The PDK used here is IHP SG13G2 with a modified .lib file: the timing, capacitance and power values were changed, while the .lef, .gds and wire RC files are unchanged. All results below are for the modified .lib, and differ from what the original PDK gives.

File: config.mk
export PLATFORM = ihp-sg13g2
export DESIGN_NAME = mem_arbiter
export DESIGN_NICKNAME = d
export VERILOG_FILES = /design/src/rtl/mem_arbiter.sv
export SDC_FILE = /design/constraint.sdc
export NUM_CORES = 1
export LEC_CHECK = 0
export BUFFER_PORTS_ARGS = -buffer_cell sg13g2_buf_2
export CAP_MARGIN = 25
export CELL_PAD_IN_SITES_DETAIL_PLACEMENT = 1
export CELL_PAD_IN_SITES_GLOBAL_PLACEMENT = 1
export CORE_MARGIN = 30
export CORE_UTILIZATION = 25
export DETAILED_ROUTE_END_ITERATION = 16
export GPL_ROUTABILITY_DRIVEN = 0
export LIB_FILES = /design/modified/sg13g2_stdcell_typ_1p20V_25C.lib
export PLACE_DENSITY_LB_ADDON = 0.1
export SKIP_CTS_REPAIR_TIMING = 1
export SLEW_MARGIN = 0
export SYNTH_ARGS = -nofsm -noshare
export SYNTH_HDL_FRONTEND = slang
export SYNTH_SLANG_ARGS = --single-unit
export TNS_END_PERCENT = 5
File: constraint.sdc
create_clock -name clk -period 1.58 [get_ports clk]
set_input_delay 0.158 -clock clk [delete_from_list [all_inputs] [get_ports clk]]
set_output_delay 0.158 -clock clk [all_outputs]
set_load 0.03 [all_outputs]
File: src/rtl/mem_arbiter.sv
// mem_arbiter: shares one unified instruction/data memory between the fetch
// and load/store requesters of the multicycle CPU. Each access walks
// IDLE -> SETUP -> STROBE -> DONE so the memory always sees a clean,
// single-cycle read or write strobe with a stable address around it.
module mem_arbiter #(
    parameter int ADDR_W = 10,
    parameter int DATA_W = 16,
    parameter int FAIR   = 1
) (
    input  logic              clk,
    input  logic              rst,
    input  logic              instReq,
    input  logic [ADDR_W-1:0] instAdd,
    output logic              instReady,
    output logic [DATA_W-1:0] instOut,
    input  logic              dataReq,
    input  logic              dataWe,
    input  logic [ADDR_W-1:0] dataAdd,
    input  logic [DATA_W-1:0] dataWrite,
    output logic              dataReady,
    output logic [DATA_W-1:0] dataOut,
    output logic [ADDR_W-1:0] memAdd,
    output logic [DATA_W-1:0] memWriteData,
    output logic              memRead,
    output logic              memWrite,
    input  logic [DATA_W-1:0] memData,
    output logic              busy,
    output logic              grantData
);

    typedef enum logic [1:0] {IDLE, SETUP, STROBE, DONE} state_t;

    state_t            r_state;
    state_t            w_next_state;
    logic              w_grant;
    logic              w_sel_data;
    logic              w_mem_read;
    logic              w_mem_write;
    logic              w_inst_ready;
    logic              w_data_ready;
    logic              w_cap_inst;
    logic              w_cap_data;

    logic [ADDR_W-1:0] r_mem_add;
    logic [DATA_W-1:0] r_wdata;
    logic              r_we;
    logic              r_grant_data;
    logic              r_last_grant;
    logic              r_mem_read;
    logic              r_mem_write;
    logic              r_inst_ready;
    logic              r_data_ready;
    logic [DATA_W-1:0] r_inst_out;
    logic [DATA_W-1:0] r_data_out;
    logic              r_busy;

    // Next state, arbitration, and next values of the registered outputs
    always_comb begin
        w_next_state = r_state;
        w_grant      = 1'b0;
        w_sel_data   = 1'b0;
        case (r_state)
            IDLE: begin
                if (instReq || dataReq) begin
                    w_grant      = 1'b1;
                    // lastGrant: 1 = data, 0 = inst
                    w_sel_data   = dataReq && (!instReq || (FAIR == 0) || !r_last_grant);
                    w_next_state = SETUP;
                end
            end
            SETUP:   w_next_state = STROBE;
            STROBE:  w_next_state = DONE;
            DONE:    w_next_state = IDLE;
            default: w_next_state = IDLE;
        endcase
        w_mem_read   = (w_next_state == STROBE) && !r_we;
        w_mem_write  = (w_next_state == STROBE) && r_we;
        w_inst_ready = (w_next_state == DONE) && !r_grant_data;
        w_data_ready = (w_next_state == DONE) && r_grant_data;
        w_cap_inst   = (r_state == STROBE) && !r_we && !r_grant_data;
        w_cap_data   = (r_state == STROBE) && !r_we && r_grant_data;
    end

    // State register
    always_ff @(posedge clk or negedge rst) begin
        if (!rst) begin
            r_state <= IDLE;
        end else begin
            r_state <= w_next_state;
        end
    end

    // Registered outputs, latched request fields and captured read data
    always_ff @(posedge clk or negedge rst) begin
        if (!rst) begin
            r_mem_add    <= '0;
            r_wdata      <= '0;
            r_we         <= 1'b0;
            r_grant_data <= 1'b0;
            r_last_grant <= 1'b0;
            r_mem_read   <= 1'b0;
            r_mem_write  <= 1'b0;
            r_inst_ready <= 1'b0;
            r_data_ready <= 1'b0;
            r_inst_out   <= '0;
            r_data_out   <= '0;
            r_busy       <= 1'b0;
        end else begin
            r_mem_read   <= w_mem_read;
            r_mem_write  <= w_mem_write;
            r_inst_ready <= w_inst_ready;
            r_data_ready <= w_data_ready;
            r_busy       <= (w_next_state != IDLE);
            if (w_grant) begin
                r_mem_add    <= w_sel_data ? dataAdd : instAdd;
                r_we         <= w_sel_data && dataWe;
                r_grant_data <= w_sel_data;
                if (w_sel_data) begin
                    r_wdata <= dataWrite;
                end
            end
            if (w_cap_inst) begin
                r_inst_out <= memData;
            end
            if (w_cap_data) begin
                r_data_out <= memData;
            end
            if (r_state == DONE) begin
                r_last_grant <= r_grant_data;
            end
        end
    end

    assign memAdd       = r_mem_add;
    assign memWriteData = r_wdata;
    assign memRead      = r_mem_read;
    assign memWrite     = r_mem_write;
    assign instReady    = r_inst_ready;
    assign dataReady    = r_data_ready;
    assign instOut      = r_inst_out;
    assign dataOut      = r_data_out;
    assign busy         = r_busy;
    assign grantData    = r_grant_data;

endmodule

File: ihp-sg13g2_excerpts/config.mk
# From ihp-sg13g2/config.mk (excerpt)
# A value set with ?= is a default, which the design's own settings replace.
export DONT_USE_CELLS += \
sg13g2_lgcp_1 \
sg13g2_sighold \
sg13g2_slgcp_1 \
sg13g2_dfrbp_2
export CORE_MARGIN ?= 17.5
export PLACE_DENSITY ?= 0.65
export MIN_ROUTING_LAYER    ?= Metal2
export MAX_ROUTING_LAYER    ?= Metal5
File: ihp-sg13g2_excerpts/tech.lef
# From ihp-sg13g2/lef/sg13g2_tech.lef (excerpt)
LAYER Metal1
  TYPE ROUTING ;
  DIRECTION HORIZONTAL ;
  PITCH 0.42 ;
  WIDTH 0.16 ;
END Metal1
LAYER Metal2
  TYPE ROUTING ;
  DIRECTION VERTICAL ;
  PITCH 0.48 ;
  WIDTH 0.20 ;
END Metal2
LAYER Metal3
  TYPE ROUTING ;
  DIRECTION HORIZONTAL ;
  PITCH 0.42 ;
  WIDTH 0.20 ;
END Metal3
LAYER Metal4
  TYPE ROUTING ;
  DIRECTION VERTICAL ;
  PITCH 0.48 ;
  WIDTH 0.20 ;
END Metal4
LAYER Metal5
  TYPE ROUTING ;
  DIRECTION HORIZONTAL ;
  PITCH 0.42 ;
  WIDTH 0.20 ;
END Metal5
# From ihp-sg13g2/lef/sg13g2_stdcell.lef (excerpt)
SITE CoreSite
  CLASS CORE ;
  SIZE 0.48 BY 3.78 ;
END CoreSite
File: ihp-sg13g2_excerpts/setRC.tcl
# From ihp-sg13g2/setRC.tcl (excerpt)
# kohm/um and pF/um, for estimates until the routed wires are extracted.
set_layer_rc -layer Metal2 -resistance 2.53519E-03 -capacitance 1.69121E-04
set_layer_rc -layer Metal3 -resistance 1.54329E-03 -capacitance 1.82832E-04
set_layer_rc -layer Metal4 -resistance 6.31424E-04 -capacitance 1.66454E-04
set_layer_rc -layer Metal5 -resistance 6.84051E-04 -capacitance 8.57431E-05
set_wire_rc -signal -resistance 2.07259E-03 -capacitance 1.73072E-04
set_wire_rc -clock -resistance 2.48603E-03 -capacitance 1.44812E-04
File: ihp-sg13g2_excerpts/modified/cells.lib
/* Modified .lib (not the original IHP SG13G2 values) */
/* An excerpt, not the whole library; the values are the modified ones that the flow read. Cells:
   for some kinds of gate, the type with the most instances after synthesis of the first run. Some
   cells of the worst setup path after layout of the first run are included. Delay tables are given
   for some arcs of that path, cut to the rows and columns near its slews and loads. Where several
   tables fit an arc's edges, the slowest sets its delay; tables that set no delay on this path are
   left out. The other tables are samples, cut to their first index points. Everything else is left
   out. */
/* /design/modified/sg13g2_stdcell_typ_1p20V_25C.lib (modified) */
library (sg13g2_stdcell_typ_1p20V_25C) {
  delay_model : table_lookup;
  capacitive_load_unit (1,pf);
  leakage_power_unit : "1pW";
  time_unit : "1ns";
  voltage_unit : "1V";
  nom_voltage : 1.2;
  power_lut_template (POWER_7x7ds1) {
    variable_1 : input_transition_time;
    variable_2 : total_output_net_capacitance;
  }
  lu_table_template (TIMING_DELAY_7x7ds1) {
    variable_1 : input_net_transition;
    variable_2 : total_output_net_capacitance;
  }
  power_lut_template (passive_POWER_7x1ds1) {
    variable_1 : input_transition_time;
  }
  cell (sg13g2_a221oi_1) {
    area : 14.5152;
    cell_leakage_power : 244.677;
    pin (Y) {
      direction : "output";
      function : "!((A1*A2)+(B1*B2)+C1)";
      timing () {
        related_pin : "A1";
        timing_sense : negative_unate;
        timing_type : combinational;
        cell_rise (TIMING_DELAY_7x7ds1) {
          index_1 ("0.0186, 0.0966, 0.174");
          index_2 ("0.001, 0.0234, 0.039");
          values ( \
            "0.0907715, 0.261248, 0.378183", \
            "0.114866, 0.28713, 0.404356", \
            "0.131589, 0.30664, 0.424115" \
          );
        }
      }
      internal_power () {
        related_pin : "C1";
        rise_power (POWER_7x7ds1) {
          index_1 ("0.0186, 0.0966, 0.174");
          index_2 ("0.001, 0.0234, 0.039");
          values ( \
            "0.00273173, 0.00296077, 0.00296153", \
            "0.0026267, 0.00278559, 0.00281094", \
            "0.00272537, 0.00278922, 0.00276733" \
          );
        }
      }
    }
    pin (A1) {
      direction : "input";
      capacitance : 0.00290722;
    }
    pin (A2) {
      direction : "input";
      capacitance : 0.00294242;
    }
    pin (B1) {
      direction : "input";
      capacitance : 0.00286604;
    }
    pin (B2) {
      direction : "input";
      capacitance : 0.00296018;
    }
    pin (C1) {
      direction : "input";
      capacitance : 0.00279878;
    }
  }
  cell (sg13g2_and2_1) {
    area : 9.072;
    cell_leakage_power : 155.499;
    pin (X) {
      direction : "output";
      function : "(A*B)";
      timing () {
        related_pin : "A";
        timing_sense : positive_unate;
        timing_type : combinational;
        cell_rise (TIMING_DELAY_7x7ds1) {
          index_1 ("0.0186, 0.0966, 0.174");
          index_2 ("0.001, 0.0234");
          values ( \
            "0.0709383, 0.144538", \
            "0.105381, 0.180022", \
            "0.127984, 0.203509" \
          );
        }
      }
    }
    pin (A) {
      direction : "input";
      capacitance : 0.00231373;
    }
    pin (B) {
      direction : "input";
      capacitance : 0.00230787;
    }
  }
  cell (sg13g2_buf_1) {
    area : 7.2576;
    cell_leakage_power : 225.047;
    pin (X) {
      direction : "output";
      function : "A";
    }
    pin (A) {
      direction : "input";
      capacitance : 0.00237656;
    }
  }
  cell (sg13g2_buf_4) {
    area : 14.5152;
    pin (X) {
      direction : "output";
      function : "A";
      timing () {
        related_pin : "A";
        timing_sense : positive_unate;
        timing_type : combinational;
        cell_rise (TIMING_DELAY_7x7ds1) {
          index_1 ("0.3294, 0.6408, 1.263");
          index_2 ("0.001, 0.0936, 0.156");
          values ( \
            "0.184156, 0.267941, 0.310035", \
            "0.247894, 0.340181, 0.383304", \
            "0.340156, 0.448202, 0.492699" \
          );
        }
      }
    }
    pin (A) {
      direction : "input";
      capacitance : 0.00388726;
    }
  }
  cell (sg13g2_dfrbpq_1) {
    area : 48.9888;
    cell_leakage_power : 566.673;
    pin (Q) {
      direction : "output";
      function : "IQ";
      timing () {
        related_pin : "CLK";
        timing_sense : non_unate;
        timing_type : rising_edge;
        cell_fall (TIMING_DELAY_7x7ds1) {
          index_1 ("0.0186, 0.0966");
          index_2 ("0.001, 0.0234");
          values ( \
            "0.129599, 0.175659", \
            "0.161191, 0.207357" \
          );
        }
      }
    }
    pin (CLK) {
      direction : "input";
      capacitance : 0.00301895;
      internal_power () {
        rise_power (passive_POWER_7x1ds1) {
          index_1 ("0.0186, 0.0966");
          values ( \
            "0.00806416, 0.00778216" \
          );
        }
      }
    }
    pin (D) {
      direction : "input";
      capacitance : 0.00154739;
    }
    pin (RESET_B) {
      direction : "input";
      capacitance : 0.00554446;
    }
    ff (IQ,IQN) {
      clear : "RESET_B'";
      clocked_on : "CLK";
      next_state : "D";
    }
  }
  cell (sg13g2_inv_1) {
    area : 5.4432;
    cell_leakage_power : 85.0543;
    pin (Y) {
      direction : "output";
      function : "!(A)";
      timing () {
        related_pin : "A";
        timing_sense : negative_unate;
        timing_type : combinational;
        cell_rise (TIMING_DELAY_7x7ds1) {
          index_1 ("0.0186, 0.0966, 0.174");
          index_2 ("0.001, 0.0234");
          values ( \
            "0.0185082, 0.0764072", \
            "0.0358501, 0.114641", \
            "0.0445134, 0.144927" \
          );
        }
      }
    }
    pin (A) {
      direction : "input";
      capacitance : 0.00332624;
    }
  }
  cell (sg13g2_mux2_1) {
    area : 18.144;
    cell_leakage_power : 569.043;
    pin (X) {
      direction : "output";
      function : "(!S*A0)+(S*A1)";
      internal_power () {
        related_pin : "S";
        rise_power (POWER_7x7ds1) {
          index_1 ("0.0186, 0.0966, 0.174");
          index_2 ("0.001, 0.0234, 0.039");
          values ( \
            "0.00907677, 0.00945737, 0.00948487", \
            "0.00898543, 0.00934673, 0.00940513", \
            "0.00895423, 0.00924473, 0.00930633" \
          );
        }
      }
    }
    pin (A0) {
      direction : "input";
      capacitance : 0.00367033;
    }
    pin (A1) {
      direction : "input";
      capacitance : 0.00380769;
    }
    pin (S) {
      direction : "input";
      capacitance : 0.00666641;
    }
  }
  cell (sg13g2_mux2_2) {
    area : 19.9584;
    pin (X) {
      direction : "output";
      function : "(!S*A0)+(S*A1)";
      timing () {
        related_pin : "S";
        timing_sense : negative_unate;
        timing_type : combinational;
        when : "(A0 * !A1)";
        cell_fall (TIMING_DELAY_7x7ds1) {
          index_1 ("0.0186, 0.0966");
          index_2 ("0.001, 0.0468");
          values ( \
            "0.124769, 0.186072", \
            "0.150787, 0.212287" \
          );
        }
      }
    }
    pin (A0) {
      direction : "input";
      capacitance : 0.00365915;
    }
    pin (A1) {
      direction : "input";
      capacitance : 0.00379536;
    }
    pin (S) {
      direction : "input";
      capacitance : 0.00665568;
    }
  }
  cell (sg13g2_nand2_1) {
    area : 7.2576;
    cell_leakage_power : 116.994;
    pin (Y) {
      direction : "output";
      function : "!(A*B)";
    }
    pin (A) {
      direction : "input";
      capacitance : 0.00343426;
    }
    pin (B) {
      direction : "input";
      capacitance : 0.00354396;
    }
  }
  cell (sg13g2_nand2b_2) {
    area : 14.5152;
    pin (Y) {
      direction : "output";
      function : "!(!A_N*B)";
      timing () {
        related_pin : "A_N";
        timing_sense : positive_unate;
        timing_type : combinational;
        cell_fall (TIMING_DELAY_7x7ds1) {
          index_1 ("0.0186, 0.0966, 0.174");
          index_2 ("0.001, 0.0468");
          values ( \
            "0.0968456, 0.216468", \
            "0.140745, 0.260626", \
            "0.17082, 0.292176" \
          );
        }
      }
    }
    pin (A_N) {
      direction : "input";
      capacitance : 0.00261762;
    }
    pin (B) {
      direction : "input";
      capacitance : 0.00668264;
    }
  }
  cell (sg13g2_nor2_1) {
    area : 7.2576;
    cell_leakage_power : 104.484;
    pin (Y) {
      direction : "output";
      function : "!(A+B)";
    }
    pin (A) {
      direction : "input";
      capacitance : 0.00349678;
    }
    pin (B) {
      direction : "input";
      capacitance : 0.00335692;
    }
  }
  cell (sg13g2_nor3_2) {
    area : 16.3296;
    pin (Y) {
      direction : "output";
      function : "!(A+B+C)";
      timing () {
        related_pin : "C";
        timing_sense : negative_unate;
        timing_type : combinational;
        cell_rise (TIMING_DELAY_7x7ds1) {
          index_1 ("0.0966, 0.174, 0.3294");
          index_2 ("0.001, 0.0468");
          values ( \
            "0.0973384, 0.395975", \
            "0.117308, 0.438827", \
            "0.144743, 0.521931" \
          );
        }
      }
    }
    pin (A) {
      direction : "input";
      capacitance : 0.00662364;
    }
    pin (B) {
      direction : "input";
      capacitance : 0.00661457;
    }
    pin (C) {
      direction : "input";
      capacitance : 0.00640763;
    }
  }
  cell (sg13g2_o21ai_1) {
    area : 9.072;
    cell_leakage_power : 151.968;
    pin (Y) {
      direction : "output";
      function : "!((A1+A2)*B1)";
      timing () {
        related_pin : "A1";
        timing_sense : negative_unate;
        timing_type : combinational;
        cell_rise (TIMING_DELAY_7x7ds1) {
          index_1 ("0.0186, 0.0966, 0.174");
          index_2 ("0.001, 0.0234, 0.039");
          values ( \
            "0.0835519, 0.279534, 0.41373", \
            "0.119185, 0.32004, 0.45459", \
            "0.142355, 0.354706, 0.489749" \
          );
        }
      }
    }
    pin (A1) {
      direction : "input";
      capacitance : 0.00455159;
    }
    pin (A2) {
      direction : "input";
      capacitance : 0.00450981;
    }
    pin (B1) {
      direction : "input";
      capacitance : 0.004333;
    }
  }
  cell (sg13g2_or2_2) {
    area : 10.8864;
    cell_leakage_power : 196.699;
    pin (X) {
      direction : "output";
      function : "(A+B)";
      timing () {
        related_pin : "A";
        timing_sense : positive_unate;
        timing_type : combinational;
        cell_rise (TIMING_DELAY_7x7ds1) {
          index_1 ("0.0186, 0.0966, 0.174");
          index_2 ("0.001, 0.0468");
          values ( \
            "0.0832217, 0.172734", \
            "0.135153, 0.225625", \
            "0.170628, 0.263779" \
          );
        }
      }
    }
    pin (A) {
      direction : "input";
      capacitance : 0.00289819;
    }
    pin (B) {
      direction : "input";
      capacitance : 0.00269468;
    }
  }
}
(results with the modified .lib)
After elaboration in Yosys (flattened, before gate mapping)

Index checks and enable logic that the tools add are counted.

Register bits after elaboration: 68
Output and inout port bits: 64
Logic and storage cells: 43

Equality and inequality tests: 5
Muxes and demuxes: 7
Reductions and logical operators: 18

Operator list:

| kind               | count |
|---|---|
| $mux 10            | 1 |
| $logic_and 1x1->1  | 9 |
| $eq 2x2->1 const B | 4 |
| $pmux 2 s4         | 1 |
| $logic_not 1->1    | 4 |
| $mux 1             | 4 |
| $eq 2x1->1 const B | 1 |
| $logic_not 2->1    | 1 |
| $logic_or 1x1->1   | 2 |
| $mux 2             | 1 |
| $reduce_and 2->1   | 1 |
| $reduce_bool 2->1  | 1 |

Depth between registers and ports, before layout

Gate-level depths: netlist of the first run.

Word-level depth: 6
Gate-level depth with buffers: 5
Mapped depth without buffers: 3

Worst setup path after synthesis of the first run

OpenSTA, ideal clock, no wires.

Path type: register to register
Start point: register r_state[0]
End point: register r_inst_out[10], in the netlist instOut[10]
Library setup time: 0.101 ns
Arrival time: 1.061 ns
Path slack: 0.418 ns
Cell stages (with the launch flop): 5
Period minus slack after synthesis: 1.162 ns
Cells stage by stage: dfrbpq_1 nand2b_2 nor3_2 buf_8 mux2_1

Cells in the longest elaborated chain, start to end: 3

Ends and longest elaborated chain:

| item                           | line | text |
|---|---|---|
| from (decl)                    | 33   | `state_t r_state;` |
| from (signal assigned)         | 89   | `r_state <= w_next_state;` |
| $eq 2x2->1                     | 80   | `w_cap_inst = (r_state == STROBE) && !r_we && !r_grant_data;` |
| $logic_and 1x1->1 (2 in a row) | 80   |  |
| to (signal assigned)           | 123  | `r_inst_out <= memData;` |
| to (decl)                      | 53   | `logic [DATA_W-1:0] r_inst_out;` |

No other way between the ends.
A chain may end at the register's enable or synchronous reset.

Worst setup path after layout of the first run

Start point: register r_state[0]
End point: register r_inst_out[15], in the netlist instOut[15]

Same word-level chain as after synthesis.

The excerpt's cells in the synthesized netlist of the first run

Cells by type:

| cell type       | count | total area (um2) |
|---|---|---|
| dfrbpq_1        | 68    | 3331.2 |
| mux2_1          | 42    | 762.0 |
| inv_1           | 14    | 76.2 |
| o21ai_1         | 13    | 117.9 |
| and2_1          | 12    | 108.9 |
| a221oi_1        | 10    | 145.2 |
| buf_1           | 8     | 58.1 |
| mux2_2          | 6     | 119.8 |
| nand2_1         | 6     | 43.5 |
| nor2_1          | 5     | 36.3 |
| nor3_2          | 1     | 16.3 |
| nand2b_2        | 1     | 14.5 |
| or2_2           | 1     | 10.9 |
| other types (8) | 20    | 219.2 |
| all cells       | 207   | 5060.0 |

Slew, load and delay along the final worst setup path of the first run

Loads are pin plus wire capacitance. Wire resistance can move a delay away from a plain table lookup.

Path type: register to register
Launch clock arrival: 0.2921 ns

Arc by arc:

| cell type | pins   | edge in and out | input wire delay (ns) | input transition (ns) | load capacitance (pF) | cell delay (ns) | arrival at the output (ns) |
|---|---|---|---|---|---|---|---|
| dfrbpq_1  | CLK->Q | rise->fall      | 0.0000                | 0.0274                | 0.0194                | 0.1709          | 0.4630 |
| nand2b_2  | A_N->Y | fall->fall      | 0.0000                | 0.0564                | 0.0285                | 0.1900          | 0.6531 |
| nor3_2    | C->Y   | fall->rise      | 0.0003                | 0.1199                | 0.0352                | 0.3309          | 0.9843 |
| buf_4     | A->X   | rise->rise      | 0.0006                | 0.3537                | 0.0506                | 0.2337          | 1.2186 |
| mux2_2    | S->X   | rise->fall      | 0.0009                | 0.0749                | 0.0022                | 0.1451          | 1.3646 |

Arrival time: 1.3646 ns
Required time: 1.7770 ns
Path slack: 0.4123 ns

(results with the modified .lib)
==> impl_metrics.py, run 1 <==
metrics = {
    "timing": {
        "drv_fanout": 1,
        "slew_headroom": 0.859,
        "period_share": 0.739,
        "timing.final.hold_violations": 0,
        "finalSetupViolCount": 0,
        "grt_setup_unrepaired": "no",
        "fin_skew_ns": 0.00320,
        "layout_min_cycle_time_ns": 1.17,
        "drv_slew": 0,
        "tightest_slew_ns": 0.354,
        "timing.fmax_ghz": 0.856,
        "fin_tns_setup_ns": 0,
    },
    "pwr": {
        "ir_worst_vdd_v": 0.00704,
        "p_leak_uw": 1.21,
        "total_power_uw": 7500,
        "power_switching_share": 0.328,
        "seqPwrFrac": 0.383,
        "pwr-share-clk": 0.281,
        "power.switching_uw": 2460,
        "combPwrFrac": 0.336,
        "p_int_uw": 5040,
        "pwr_density_cell_mw_per_mm2": 1050,
    },
    "clock_tree": {
        "cts_buffers": 17,
        "clock_latency_ns": 0.29,
        "cts.clk_slew.worst_paths_ns": 0.03,
        "htreeDepth": 4,
        "clock_path_buffers": 2,
        "cts.sinks": 68,
        "root_buffer": "buf_8",
        "tritoncts": "done",
    },
    "routing": {
        "first_iter_violations": 66,
        "totalWireLength_mm": 13.6,
        "postRouteAntennaNets": 0,
        "vias": 2074,
        "drcViolationCount": 0,
        "drt_first_pass_iters": 4,
        "post_drt_wl_per_cell_um": 36.3,
        "avgViaCountPerCell": 5.55,
    },
    "synth": {
        "syn_inst": 207,
        "syn-num-nets": 264,
        "synthTopCellsByArea": "dfrbpq_1 66%, mux2_1 15%, a221oi_1 2.9%",
        "synth-seq-cells": 68,
        "synthDominantCellAreaShare": 0.658,
        "yosysSeqAreaShare": 0.658,
        "synthesis.area_mm2": 0.00506,
        "synth_cell_types": 21,
        "ys_warn_count": 1,
        "avgSynthCellArea_um2": 24.4,
        "yosys.area.top_type": "dfrbpq_1",
    },
    "cells_and_area": {
        "drive_above_1_share": 0.406,
        "syn2layout_area_growth_pct": 40.7,
        "antenna_cells": 0,
        "fin_nets": 421,
    },
    "outcome": {
        "outcome": "finished with violations",
        "failed_checks": "max-fanout violations",
    },
    "placed_design": {
        "place_hpwl_mm": 11.1,
        "port-buffer-count": 120,
    },
    "global_route": {
        "grt_pass1_wl_mm": 19.3,
        "grt_max_degree": 17,
        "grt_pass1_vias": 2448,
        "antenna_found_initial": 0,
        "grt.total_usage": 0.0446,
        "grt_overflow": 0,
    },
    "floorplan": {
        "dieArea_mm2": 0.0409,
        "initial_core_util": 0.256,
        "tap_cells": 0,
        "coreArea_mm2": 0.0198,
        "num_rows": 37,
        "ioPinCount": 121,
        "die_y_um": 202,
        "dieWidth_um": 202,
    },
    "critical_path": {
        "crit_path_end_kind": "flop",
        "worst_ep_required_time_ns": 1.78,
        "crit_arrival_ns": 1.36,
        "crit_path_max_fanout": 6,
        "crit_type": "reg2reg",
        "critPathLaunchType": "flop",
    },
    "flow_run": {
        "maxCapViolCount": 0,
    },
    "min_path": {
        "hp-class": "in2reg",
    },
}
[synth_stat cells]
library cell	instances
dfrbpq_1	68
mux2_1	42
inv_1	14
o21ai_1	13
and2_1	12
a221oi_1	10
a22oi_1	10
buf_1	8
mux2_2	6
nand2_1	6
nor2_1	5
buf_2	3
nand2b_1	2
buf_8	1
nand2b_2	1
nand3_1	1
nand3b_1	1
nand4_1	1
nor3_2	1
or2_1	1
or2_2	1
[final cells by class]
cell class                      instances  area [um2]
Inverter                               14        76.2
Multi-Input combinational cell        113        1540
Clock buffer                           17         749
Clock inverter                         12        65.3
Sequential cell                        68        3330
Fill cell                            1331       12700
Timing Repair Buffer                  150        1350
[cells in the final DEF (no fill, tap or decap), drive strengths merged]
master / n
mux2: 48
nor2: 5
nand4: 1
o21ai: 13
inv: 26
nand2: 6
nand3b: 1
and2: 12
dlygate4sd3: 1
or2: 2
nor3: 1
dfrbpq: 68
a22oi: 10
nand3: 1
nand2b: 3
buf: 166
a221oi: 10
[registers in the layout, indices dropped and copies added (netlist names)]
name          flops
instOut          16
memWriteData     16
dataReady         1
r_state           2
r_last_grant      1
memRead           1
instReady         1
dataOut          16
r_we              1
memAdd           10
memWrite          1
grantData         1
busy              1
[power by group through the flow]
stage	sequential (uW)	combinational, uW	clock [uW]
6_report	2870	2520	2110
3_5_place_dp	2890	2600	0
3_3_place_gp	2890	2590	0
4_1_cts	2890	2600	2160
2_1_floorplan	3560	895	0
5_1_grt	2950	2740	2240
[path summary, 6_finish.rpt]
| kind | cells after the start | from | slack (ns) | to |
|---|---|---|---|---|
| max | 4 | r_state[0]$_DFF_PN0_ | 0.41 | instOut[15]$_DFFE_PN0P_ |
| min | 2 | dataWrite[7] | 0.03 | memWriteData[7]$_DFFE_PN0P_ |
| max reg2reg | 4 | r_state[0]$_DFF_PN0_ | 0.41 | instOut[15]$_DFFE_PN0P_ |
| min reg2reg | 2 | memAdd[3]$_DFFE_PN0P_ | 0.25 | memAdd[3]$_DFFE_PN0P_ |
| max in group asynchronous | 3 | rst | 1.00 | memWrite$_DFF_PN0_ |
| min in group asynchronous | 1 | rst | 0.09 | memWriteData[2]$_DFFE_PN0P_ |
[critical path, cell delays in order (launching register included)]
cell and delay [ns]:
dfrbpq_1 0.17, nand2b_2 0.19, nor3_2 0.33, buf_4 0.23, mux2_2 0.15
[metal layers]
metal,up-vias,global-route usage,wire (um)
Metal5,-,0,0
Metal4,0,0,22
Metal3,6,0.0825,6860
Metal2,952,0.0969,6700
Metal1,1116,-,-
[per-stage QoR]
step,setup WS [ns],util,area [um2],cells,hold slack (ns)
2_1_floorplan,0.418,-,5060,207,0.239
3_3_place_gp,0.445,0.317,6290,344,0.242
3_5_place_dp,0.389,0.317,6290,344,0.249
4_1_cts,0.386,0.359,7100,373,0.00363
5_1_grt,0.320,0.359,7120,374,0.00203
6_report,0.412,0.359,7120,374,0.0287
[cells by family (layout without fill, tap and decap cells)]
logic type / Yosys count / after routing / share of synthesized area
buf+inv: 26 / 193 / 0.0366
mux: 48 / 48 / 0.174
simple gates: 32 / 32 / 0.0574
compound gates: 33 / 33 / 0.0734
flops: 68 / 68 / 0.658
(Power assumes the default switching activity.)
==> inputs of run 2 (changes only) <==
clock period = 1.1 ns   (was 1.58 ns; I/O delays follow)
(results with the modified .lib)
==> run 2 against run 1 <==
- the flow still finishes with violations (max-fanout violations)
- hold slack worse by 0.024 ns
- sequential share of layout area fell by 4.3 points
- critical path type unchanged
- clock skew grew 0.0015 ns
- power grew 45%
- global-route usage is 0.082 points lower
- count of clock-buffer cells in the layout is the same
- utilization grew 3.6 points
- cell count grew 11%
- first-iteration DRC count decreased by 20%
==> impl_metrics.py, run 2 (synthesized netlist as in run 1, its figures left out) <==
metrics = {
    "clock_tree": {
        "clock_path_buffers": 2,
        "clock_latency_ns": 0.29,
        "cts.sinks": 68,
        "cts_buffers": 17,
        "root_buffer": "buf_8",
        "tritoncts": "done",
        "cts.clk_slew.worst_paths_ns": 0.03,
        "htreeDepth": 4,
    },
    "critical_path": {
        "critPathLaunchType": "flop",
        "cpPeakStageDelay_ns": 0.25,
        "crit_type": "reg2reg",
        "crit_path_max_fanout": 8,
        "crit_path_end_kind": "flop",
        "crit_arrival_ns": 1.16,
        "path_cells": "nand2b_2 > nand3b_1 > buf_4 > mux2_1",
        "crit_slowest_cell": "nand3b_1",
        "worst_ep_required_time_ns": 1.30,
    },
    "global_route": {
        "grt_max_degree": 17,
        "antenna_found_initial": 0,
        "grt_overflow": 0,
        "grt_pass1_wl_mm": 19.2,
        "grt.total_usage": 0.0438,
        "grt_pass1_vias": 2438,
    },
    "pwr": {
        "total_power_uw": 10900,
        "ir_worst_vdd_v": 0.0306,
        "pwr_density_cell_mw_per_mm2": 1390,
        "p_leak_uw": 1.18,
    },
    "min_path": {
        "hp-class": "in2reg",
    },
    "routing": {
        "drt_first_pass_iters": 4,
        "drcViolationCount": 0,
        "post_drt_wl_per_cell_um": 32.6,
        "avgViaCountPerCell": 5.27,
        "vias": 2199,
        "postRouteAntennaNets": 0,
        "first_iter_violations": 53,
        "totalWireLength_mm": 13.6,
    },
    "floorplan": {
        "tap_cells": 0,
        "coreArea_mm2": 0.0198,
        "die_y_um": 202,
        "dieArea_mm2": 0.0409,
        "ioPinCount": 121,
        "dieWidth_um": 202,
        "initial_core_util": 0.256,
        "num_rows": 37,
    },
    "timing": {
        "fin_skew_ns": 0.00467,
        "period_share": 0.879,
        "drv_fanout": 1,
        "finalSetupViolCount": 0,
        "slew_headroom": 0.913,
        "drv_slew": 0,
        "layout_min_cycle_time_ns": 0.966,
        "timing.fmax_ghz": 1.03,
        "grt_setup_unrepaired": "no",
        "tightest_slew_ns": 0.218,
        "timing.final.hold_violations": 0,
    },
    "cells_and_area": {
        "fillCellCount": 1308,
        "final_cell_mix": "132 x buf_2, 68 x dfrbpq_1, 42 x mux2_1",
        "finalInstanceArea_mm2": 0.00783,
        "final_core_util": 0.396,
        "antenna_cells": 0,
        "syn2layout_area_growth_pct": 54.8,
        "fin_nets": 464,
        "final_common_cell": "buf_2",
        "drive_above_1_share": 0.391,
    },
    "placed_design": {
        "place_area_mm2": 0.00638,
        "place_hpwl_mm": 10.8,
        "port-buffer-count": 120,
    },
    "outcome": {
        "outcome": "finished with violations",
        "failed_checks": "max-fanout violations",
    },
    "flow_run": {
        "maxCapViolCount": 0,
    },
}
[run 2: cell types whose count changed in the layout (fill, tap and decap cells not counted)]
cell and change:
buf_8 +3, buf_4 -1, buf_2 +9, dlygate4sd3_1 +38, buf_1 -6
[run 2: worst paths after layout]
check	startpoint	end	slack, ns	depth (start not counted)
min in group asynchronous	rst	memWriteData[9]$_DFFE_PN0P_	0.08	1
max reg2reg	r_state[0]$_DFF_PN0_	dataOut[3]$_DFFE_PN0P_	0.13	4
min	instAdd[9]	memAdd[9]$_DFFE_PN0P_	0.005	3
min reg2reg	memAdd[2]$_DFFE_PN0P_	memAdd[2]$_DFFE_PN0P_	0.25	2
max	r_state[0]$_DFF_PN0_	dataOut[3]$_DFFE_PN0P_	0.13	4
max in group asynchronous	rst	dataOut[2]$_DFFE_PN0P_	0.67	3
[run 2: worst max-delay path: cells and delay by family, from the launching register on]
family        cells  cell delay [ns]
simple gates      2             0.40
flops             1             0.17
mux               1             0.11
buf+inv           1             0.18
[run 2: area by class of cell]
type / count / area (um2) / area share
multi-input cells: 113 / 1540 / 0.197
inverters: 14 / 76.2 / 0.00973
clock inverters: 12 / 65.3 / 0.00834
clock buffers: 17 / 749 / 0.0957
repair buffers: 193 / 2070 / 0.264
flip-flops and latches: 68 / 3330 / 0.425
[run 2: metal layers]
metal   vias to the layer above  wire length (um)  track usage
Metal4                        0                14            0
Metal5                        -                 0            0
Metal3                        6              6780       0.0812
Metal1                     1196                 -            -
Metal2                      997              6800       0.0949
[run 2: power by group]
part | switching, uW | internal (uW) | total (uW)
clock network | 937 | 2060 | 3000
logic | 2140 | 1620 | 3760
registers | 435 | 3670 | 4110
total | 3510 | 7360 | 10900
[run 2: through the flow]
stage | hold slack (ns) | TNS, ns | worst slack (ns) | cells
floorplan | 0.191 | -0.615 | -0.0615 | 207
global placement | 0.241 | 0 | 0.154 | 349
detailed placement | 0.243 | 0 | 0.121 | 349
CTS | -0.0473 | 0 | 0.108 | 378
global route | 0.00654 | 0 | 0.0202 | 417
finish | 0.00463 | 0 | 0.134 | 417
==> inputs of run 3 (changes only) <==
SETUP_SLACK_MARGIN = 0.5   (was not set)
(results with the modified .lib)
==> run 3 against run 2 <==
- the flow finishes with violations (negative hold slack, max-fanout violations)
- combinational power up 4%
- setup slack better by 0.072 ns
- critical path type unchanged
- largest cell class unchanged
- sequential power about the same
- maximum frequency up 8.1%
- register-to-register slack gained 0.07 ns
- clock skew up 0.0060 ns
- critical path depth increased by 1
- via count grew 0.23%
- first-iteration DRC count is 34% lower
- cell count rose by 1.2%
- design area is 1.0% higher
==> impl_metrics.py, run 3 (synthesized netlist as in run 1, its figures left out) <==
metrics = {
    "timing": {
        "finalSetupViolCount": 0,
        "worst_slack_ns": 0.206,
        "drv_fanout": 1,
        "timing.final.hold_violations": 3,
        "grt_setup_unrepaired": "yes",
        "fin_skew_ns": 0.0107,
        "slew_headroom": 0.930,
        "fin_tns_setup_ns": 0,
        "layout_min_cycle_time_ns": 0.894,
        "tightest_slew_ns": 0.176,
        "period_share": 0.813,
        "drv_slew": 0,
        "timing.fmax_ghz": 1.12,
        "worst_hold_slack_ns": -0.00380,
    },
    "cells_and_area": {
        "finalInstanceArea_mm2": 0.00791,
        "final_core_util": 0.400,
        "syn2layout_area_growth_pct": 56.4,
        "final_cell_mix": "132 x buf_2, 66 x dfrbpq_1, 42 x mux2_1",
        "antenna_cells": 0,
        "fillCellCount": 1314,
        "regArea_mm2": 0.00333,
        "multi_input_area_mm2": 0.00155,
        "final_cells": 422,
        "drive_above_1_share": 0.412,
        "fin_nets": 469,
        "final_common_cell": "buf_2",
    },
    "routing": {
        "totalWireLength_mm": 13.8,
        "avgViaCountPerCell": 5.22,
        "postRouteAntennaNets": 0,
        "drt_first_pass_iters": 2,
        "first_iter_violations": 35,
        "vias": 2204,
        "drcViolationCount": 0,
        "post_drt_wl_per_cell_um": 32.6,
    },
    "global_route": {
        "grt.total_usage": 0.0448,
        "grt_pass1_wl_mm": 19.5,
        "grtUsagemetal2": 0.0982,
        "antenna_found_initial": 0,
        "grt_overflow": 0,
        "grt_pass1_vias": 2539,
        "metal4_usage": 0,
        "grt.busiest_layer": "Metal2",
        "grt_max_degree": 17,
        "grtUsagemetal3": 0.0822,
    },
    "critical_path": {
        "crit_arrival_ns": 1.09,
        "critPathLaunchType": "flop",
        "crit_type": "reg2reg",
        "worst_ep_required_time_ns": 1.29,
        "reg2regPathDepth": 5,
        "rrSetupSlack_ns": 0.21,
        "crit_path_end_kind": "flop",
        "crit_path_max_fanout": 8,
    },
    "clock_tree": {
        "clock_path_buffers": 2,
        "clock_latency_ns": 0.30,
        "tritoncts": "done",
        "cts.clk_slew.worst_paths_ns": 0.03,
        "root_buffer": "buf_8",
        "htreeDepth": 4,
        "cts.sinks": 68,
        "cts_buffers": 17,
    },
    "floorplan": {
        "dieWidth_um": 202,
        "coreArea_mm2": 0.0198,
        "num_rows": 37,
        "ioPinCount": 121,
        "dieArea_mm2": 0.0409,
        "tap_cells": 0,
        "die_y_um": 202,
        "initial_core_util": 0.256,
    },
    "outcome": {
        "outcome": "finished with violations",
        "failed_checks": "negative hold slack, max-fanout violations",
    },
    "min_path": {
        "hp-class": "in2reg",
        "min_path_cells": 3,
    },
    "placed_design": {
        "pre_cts_ws_ns": 0.0538,
        "port-buffer-count": 120,
        "place_inst": 348,
        "place_area_mm2": 0.00637,
        "place_hpwl_mm": 11.0,
    },
    "pwr": {
        "ir_worst_vdd_v": 0.0325,
        "pwr_density_cell_mw_per_mm2": 1400,
        "p_leak_uw": 1.17,
    },
    "flow_run": {
        "maxCapViolCount": 0,
    },
}
==> run 3: cell count changes in the layout (fill, tap and decap cells not counted), sizes merged <==
cell | previous run | this run
buf | 171 | 179
dlygate4sd3 | 39 | 36
==> run 3: report_power, final <==
group          switching [uW]  total (uW)  internal, uW
clock                     951        3020          2070
sequential                452        4130          3680
combinational            2160        3910          1750
total                    3570       11100          7490
==> run 3: per-layer routing <==
metal | routed length, um | share of wire | vias up
Metal2 | 6900 | 0.50 | 989
Metal5 | 0 | 0 | -
Metal4 | 0 | 0 | 0
Metal3 | 6880 | 0.50 | 0
Metal1 | - | - | 1215
==> run 3: area by class of cell <==
| type | count | share of cell area |
|---|---|---|
| clock buffer | 17 | 0.0947 |
| clock inverter | 12 | 0.00825 |
| sequential | 68 | 0.421 |
| multi-input combinational | 113 | 0.196 |
| timing repair buffer | 198 | 0.270 |
| inverter | 14 | 0.00963 |
==> run 3: path summary, 6_finish.rpt <==
path,startpoint,endpoint
worst max-delay path,r_state[0]$_DFF_PN0_,instOut[12]$_DFFE_PN0P_
worst min-delay path,instAdd[6],memAdd[6]$_DFFE_PN0P_
worst max register to register,r_state[0]$_DFF_PN0_,instOut[12]$_DFFE_PN0P_
worst min register to register,memAdd[6]$_DFFE_PN0P_,memAdd[6]$_DFFE_PN0P_
max in group asynchronous,rst,memWriteData[7]$_DFFE_PN0P_
min in group asynchronous,rst,memWrite$_DFF_PN0_
==> run 3: worst max-delay path: stages (launching register included) <==
cell      delay (ns)
dfrbpq_2        0.17
nand2b_2        0.15
nor3_2          0.11
buf_2           0.13
buf_8           0.10
mux2_2          0.14
==> run 3: metrics by stage <==
step / hold WS, ns / power (uW)
6_report: -0.00380 / 11100
5_1_grt: -0.00327 / 11700
4_1_cts: -0.0475 / 11100
3_5_place_dp: 0.244 / 7970
3_3_place_gp: 0.243 / 7950
2_1_floorplan: 0.191 / 6400
